--- config.mk ---
export PLATFORM = asap7
export DESIGN_NAME = qos_vc_dequeue
export DESIGN_NICKNAME = d
export VERILOG_FILES = /design/src/rtl/qos_pkg.sv /design/src/rtl/qos_vc_counter_bank.sv /design/src/rtl/qos_vc_dequeue.sv
export SDC_FILE = /design/constraint.sdc
export NUM_CORES = 1
export LEC_CHECK = 0
export ABC_AREA = 1
export ABC_CLOCK_PERIOD_IN_PS = 734
export BUFFER_PORTS_ARGS = -buffer_cell BUFx2_ASAP7_75t_R
export CAP_MARGIN = 20
export CORE_ASPECT_RATIO = 0.9
export CORE_MARGIN = 1
export CORE_UTILIZATION = 50
export CORNER = TC
export DETAILED_ROUTE_END_ITERATION = 6
export GPL_TIMING_DRIVEN = 0
export PLACE_DENSITY = 0.77
export SLEW_MARGIN = 20
export SYNTH_ARGS = -nofsm -noshare
export SYNTH_HDL_FRONTEND = slang
export SYNTH_HIERARCHICAL = 1
export SYNTH_MINIMUM_KEEP_SIZE = 0
export SYNTH_SLANG_ARGS = --single-unit
--- constraint.sdc ---
# times in ps, capacitances in fF
create_clock -name clk -period 734 [get_ports clk]
set_input_delay 73.4 -clock clk [delete_from_list [all_inputs] [get_ports clk]]
set_output_delay 73.4 -clock clk [all_outputs]
set_load 5 [all_outputs]
--- src/rtl/qos_pkg.sv ---
// rtl/qos_pkg.sv - shared QoS virtual-channel types, constants and grant helpers
package qos_pkg;

    localparam int NUM_VC   = 4;
    localparam int VC_IDX_W = 2;

    typedef enum logic [0:0] {
        EMPTY = 1'b0,
        FULL  = 1'b1
    } vc_deq_state_t;

    function automatic logic is_onehot4(input logic [NUM_VC-1:0] v);
        return (v != '0) && ((v & (v - 1'b1)) == '0);
    endfunction

    // Non-one-hot inputs map to 0; callers gate on is_onehot4 first.
    function automatic logic [VC_IDX_W-1:0] onehot4_to_idx(input logic [NUM_VC-1:0] v);
        logic [VC_IDX_W-1:0] idx;
        case (v)
            4'b0010: idx = 2'd1;
            4'b0100: idx = 2'd2;
            4'b1000: idx = 2'd3;
            default: idx = 2'd0;
        endcase
        return idx;
    endfunction

endpackage

--- src/rtl/qos_vc_counter_bank.sv ---
// rtl/qos_vc_counter_bank.sv - per-VC wrapping transmitted-word counters with read mux
module qos_vc_counter_bank
    import qos_pkg::*;
#(
    parameter int CNT_WIDTH = 16
) (
    input  logic                clk,
    input  logic                reset,
    input  logic                inc,
    input  logic [VC_IDX_W-1:0] inc_idx,
    input  logic [VC_IDX_W-1:0] rd_idx,
    output logic [CNT_WIDTH-1:0] rd_data
);

    logic [CNT_WIDTH-1:0] cnt [NUM_VC];

    always_ff @(posedge clk) begin
        if (reset) begin
            for (int i = 0; i < NUM_VC; i++) begin
                cnt[i] <= '0;
            end
        end else if (inc) begin
            cnt[inc_idx] <= cnt[inc_idx] + 1'b1;
        end
    end

    assign rd_data = cnt[rd_idx];

endmodule

--- src/rtl/qos_vc_dequeue.sv ---
// rtl/qos_vc_dequeue.sv - pops the granted VC FIFO into a single-entry output register
module qos_vc_dequeue
    import qos_pkg::*;
#(
    parameter int DATA_WIDTH = 8,
    parameter int CNT_WIDTH  = 16
) (
    input  logic                         clk,
    input  logic                         reset,
    input  logic                         enb,
    input  logic [NUM_VC-1:0]            grant,
    input  logic [NUM_VC-1:0]            fifo_empty,
    input  logic [NUM_VC*DATA_WIDTH-1:0] fifo_data,
    output logic [NUM_VC-1:0]            fifo_pop,
    output logic [DATA_WIDTH-1:0]        out_data,
    output logic [VC_IDX_W-1:0]          out_vc,
    output logic                         out_valid,
    input  logic                         out_ready,
    output logic                         grant_miss,
    output logic                         grant_err,
    input  logic [VC_IDX_W-1:0]          cnt_sel,
    output logic [CNT_WIDTH-1:0]         cnt_out
);

    localparam logic [0:0] ST_EMPTY = EMPTY;
    localparam logic [0:0] ST_FULL  = FULL;

    logic [0:0]            state;
    logic                  onehot;
    logic [VC_IDX_W-1:0]   g;
    logic [DATA_WIDTH-1:0] head_word;
    logic                  space;
    logic                  attempt;
    logic                  load;
    logic                  miss;
    logic                  multi;

    always_comb begin
        onehot    = is_onehot4(grant);
        g         = onehot4_to_idx(grant);
        head_word = fifo_data[g*DATA_WIDTH +: DATA_WIDTH];
        space     = (state == ST_EMPTY) || out_ready;
        // Pops are suppressed during reset so the FIFOs never lose a word to a discarded load.
        attempt   = !reset && enb && onehot && space;
        load      = attempt && !fifo_empty[g];
        miss      = attempt && fifo_empty[g];
        multi     = enb && (grant != '0) && !onehot;
        fifo_pop  = load ? grant : '0;
    end

    always_ff @(posedge clk) begin
        if (reset) begin
            state      <= ST_EMPTY;
            out_data   <= '0;
            out_vc     <= '0;
            grant_miss <= 1'b0;
            grant_err  <= 1'b0;
        end else begin
            grant_miss <= miss;
            if (multi) begin
                grant_err <= 1'b1;
            end
            if (load) begin
                state    <= ST_FULL;
                out_data <= head_word;
                out_vc   <= g;
            end else if ((state == ST_FULL) && out_ready) begin
                state <= ST_EMPTY;
            end
        end
    end

    assign out_valid = (state == ST_FULL);

    qos_vc_counter_bank #(
        .CNT_WIDTH(CNT_WIDTH)
    ) u_cnt (
        .clk     (clk),
        .reset   (reset),
        .inc     (load),
        .inc_idx (g),
        .rd_idx  (cnt_sel),
        .rd_data (cnt_out)
    );

endmodule

==> metrics <==
setup_tns 0 ps; Syn Inst Count between 600 and 700; Max-Cap Viols 0; Post-layout nets 809; DR pass1 iterations 4; Final Hold Viols 0; total CTS buffers 9; synth-to-layout area growth 12.2%; core area around 160 um2; reg2reg path depth 14; CP startpoint kind input port; DRT iter0 DRCs 130; Final setup viols 0; max-slew violations 0; Final Cycle Share between 60% and 70%; CTS Sinks 77; hold crit path type input port to flip-flop; unrepaired setup endpoints after global routing false; Root Driver BUFx4; clk_skew between 4 and 5 ps; post-synth cell types 34; first-pass GRT wire length between 2 and 3 mm; Critical Path End u_cnt/cnt[3][13]$_DFFE_PP_; Max IR drop VDD 1.02 mV; chip height approximately 14 um; clock-pin slew on the worst setup and hold paths 24 ps; row cnt 44; vias in the first global route approximately 6000; Post-CTS Hold Fix Bufs 0; Worst R2R End u_cnt/cnt[1][2]$_SDFFCE_PN0P_; Final Hold Slack between 30 and 40 ps; GRT overflow 0; Final ANT Viol Nets 0; M2 WL roughly 700 um; die area 217 um2; area of the mapped netlist just over 80 um2; syn nets roughly 700; aggregate global-route resource usage a little over a tenth; die width about 15 um; Worst Tran Pin Value around 100 ps; CTS H-Tree Depth 3; YS warnings 33; register area share after synthesis between 20% and 30%; RePlAce Congestion between 0.5 and 0.6; # diodes 0; share of layout cells above drive strength 1 about 28%; Max Fclk about 2.2 GHz; Period minus WS final 461 ps; filler instances roughly 840; Slew Limit Headroom roughly 70%; Post-synth ARST share 0%; postcts setup bufs 0; clock latency on the worst-skew pair approximately 66 ps; Worst EP required 784 ps; CTS tree done; status finished clean; ys flop type DFFHQNx1; Critical path origin grant[1]; largest net degree at the start of global routing 13; io pins about 80; Max clock buf depth 2; M3 Wirelength ~890 um; Total Wirelength roughly 1.9 mm; R2R setup slack 274 ps; DR vias 6303; Crit Reg-Reg Startpoint out_valid$_SDFFE_PP0P_; critical path data arrival time roughly 500 ps; CP max FO 10; fin cells about 860; Leak roughly 80 nW; DRC Markers 0; Avg WL per Cell between 2 and 2.5 um; Starting Density roughly half; PwrDens about 3000 nW/um2; critical path class input port to flip-flop; post-placement cell count 840; post-synthesis area per instance ~0.12 um2; port bufs between 70 and 80; CP endpoint kind flip-flop; HPWL after DPL between 1 and 1.5 mm; #FFs+latches synth 77; CTS resizes 0; via-per-instance ratio around 7.4; WL M4 244 um
[cells in the final DEF (no fill, tap or decap), types with 2 or more instances in the layout]
cell type	instances
BUFx4	9
NOR3x1	3
BUFx6f	7
BUFx12f	4
OR2x2	2
OA21x2	7
NAND3x1	4
AOI22x1	2
OAI21x1	89
AO22x1	3
NAND2x2	15
INVx3	2
BUFx3	4
NAND2x1	90
OAI22x1	15
AO32x1	2
AND2x2	35
DFFHQNx1	77
NOR2x2	6
XNOR2x2	3
XOR2x2	3
OR3x1	30
BUFx10	2
AOI21x1	41
AO21x1	70
INVx2	5
NOR2x1	57
BUFx2	105
INVx1	49
AND3x1	20
[routing by layer]
layer,vias to the layer above,global-route usage [%],part of all wire (%)
M1,2415,-,-
M7,-,0,0
M6,0,0,0
M3,449,21.1,47
M2,3357,24.8,36
M4,82,3.50,13
M5,0,3.24,3.9
[synth_stat cells (all sizes together), types with 4 or more instances]
library cell  number  area, um2
INV               56       2.60
DFFHQN            77       22.5
OR3               30       2.62
BUF               42       4.48
AOI21             41       4.78
NOR2              63       5.86
XNOR2              4      0.656
OAI21             89       10.4
AND2              35       3.06
OA21               7      0.714
AND3              21       1.85
AO21              70       6.12
OAI22             15       2.19
NAND3              5      0.933
NAND2            105       10.1
[sequential cells by signal, summed over array words and instances, names as in the netlist]
| register | cells |
|---|---|
| grant_miss | 1 |
| grant_err | 1 |
| u_cnt/cnt | 64 |
| out_vc | 2 |
| out_valid | 1 |
| out_data | 8 |
[kinds of logic (layout without fill, tap and decap cells)]
kind of cell    after synthesis  after routing  share of synthesized area [%]
compound gates              229            229                           31.1
buf+inv                      98            191                           8.75
flops                        77             77                           27.8
xor+xnor                      7              7                           1.41
simple gates                264            264                           31.0
[how the worst min path moves through the flow]
stage                             startpoint                             to  slack (ps)  depth (start not counted)
6_report                           out_ready         out_valid$_SDFFE_PP0P_          38                          3
5_1_grt                            out_ready         out_valid$_SDFFE_PP0P_          34                          3
4_1_cts                            out_ready         out_valid$_SDFFE_PP0P_          36                          3
3_5_place_dp   u_cnt/cnt[1][0]$_SDFFCE_PN0P_  u_cnt/cnt[1][0]$_SDFFCE_PN0P_          58                          1
3_3_place_gp   u_cnt/cnt[1][0]$_SDFFCE_PN0P_  u_cnt/cnt[1][0]$_SDFFCE_PN0P_          58                          1
2_1_floorplan  u_cnt/cnt[1][0]$_SDFFCE_PN0P_  u_cnt/cnt[1][0]$_SDFFCE_PN0P_          56                          1
[stage by stage]
| stage | utilization (%) | cell area (um2) | worst slack [ps] | power (mW) |
|---|---|---|---|---|
| 3_5_place_dp | 56.2 | 89.0 | 210 | 0.198 |
| 4_1_cts | 57.3 | 90.7 | 280 | 0.275 |
| 3_3_place_gp | 56.2 | 89.0 | 215 | 0.197 |
| 2_1_floorplan | - | 80.8 | 292 | 0.184 |
| 5_1_grt | 57.3 | 90.7 | 257 | 0.282 |
| 6_report | 57.3 | 90.7 | 273 | 0.275 |
[power by group]
part	leakage [nW]	internal, mW	total [mW]	switching, mW
Clock	2.10	0.0387	0.0819	0.0432
Sequential	16.9	0.125	0.126	0.00118
Combinational	61.1	0.0257	0.0666	0.0408
Total	80.1	0.190	0.275	0.0852
[cell type report]
type                            count  area (um2)  area share (%)
Sequential cell                    77        22.5            24.8
Buffer                             42        4.48            4.93
Inverter                           56        2.60            2.86
Tap cell                           88        2.57            2.83
Multi-Input combinational cell    500        51.3            56.5
Clock inverter                      2       0.175           0.193
Timing Repair Buffer               77        5.61            6.19
Clock buffer                       14        1.55            1.70
[critical path, stage by stage]
cell and delay (ps):
BUFx2 26, XOR2x2 47, NAND2x1 28, BUFx3 36, INVx1 37, BUFx6f 35
BUFx3 34, AND2x2 28, AO21x1 18, BUFx2 40, INVx1 49, AND2x2 37
AOI21x1 13
No activity file was read; power rests on OpenSTA's default activity.
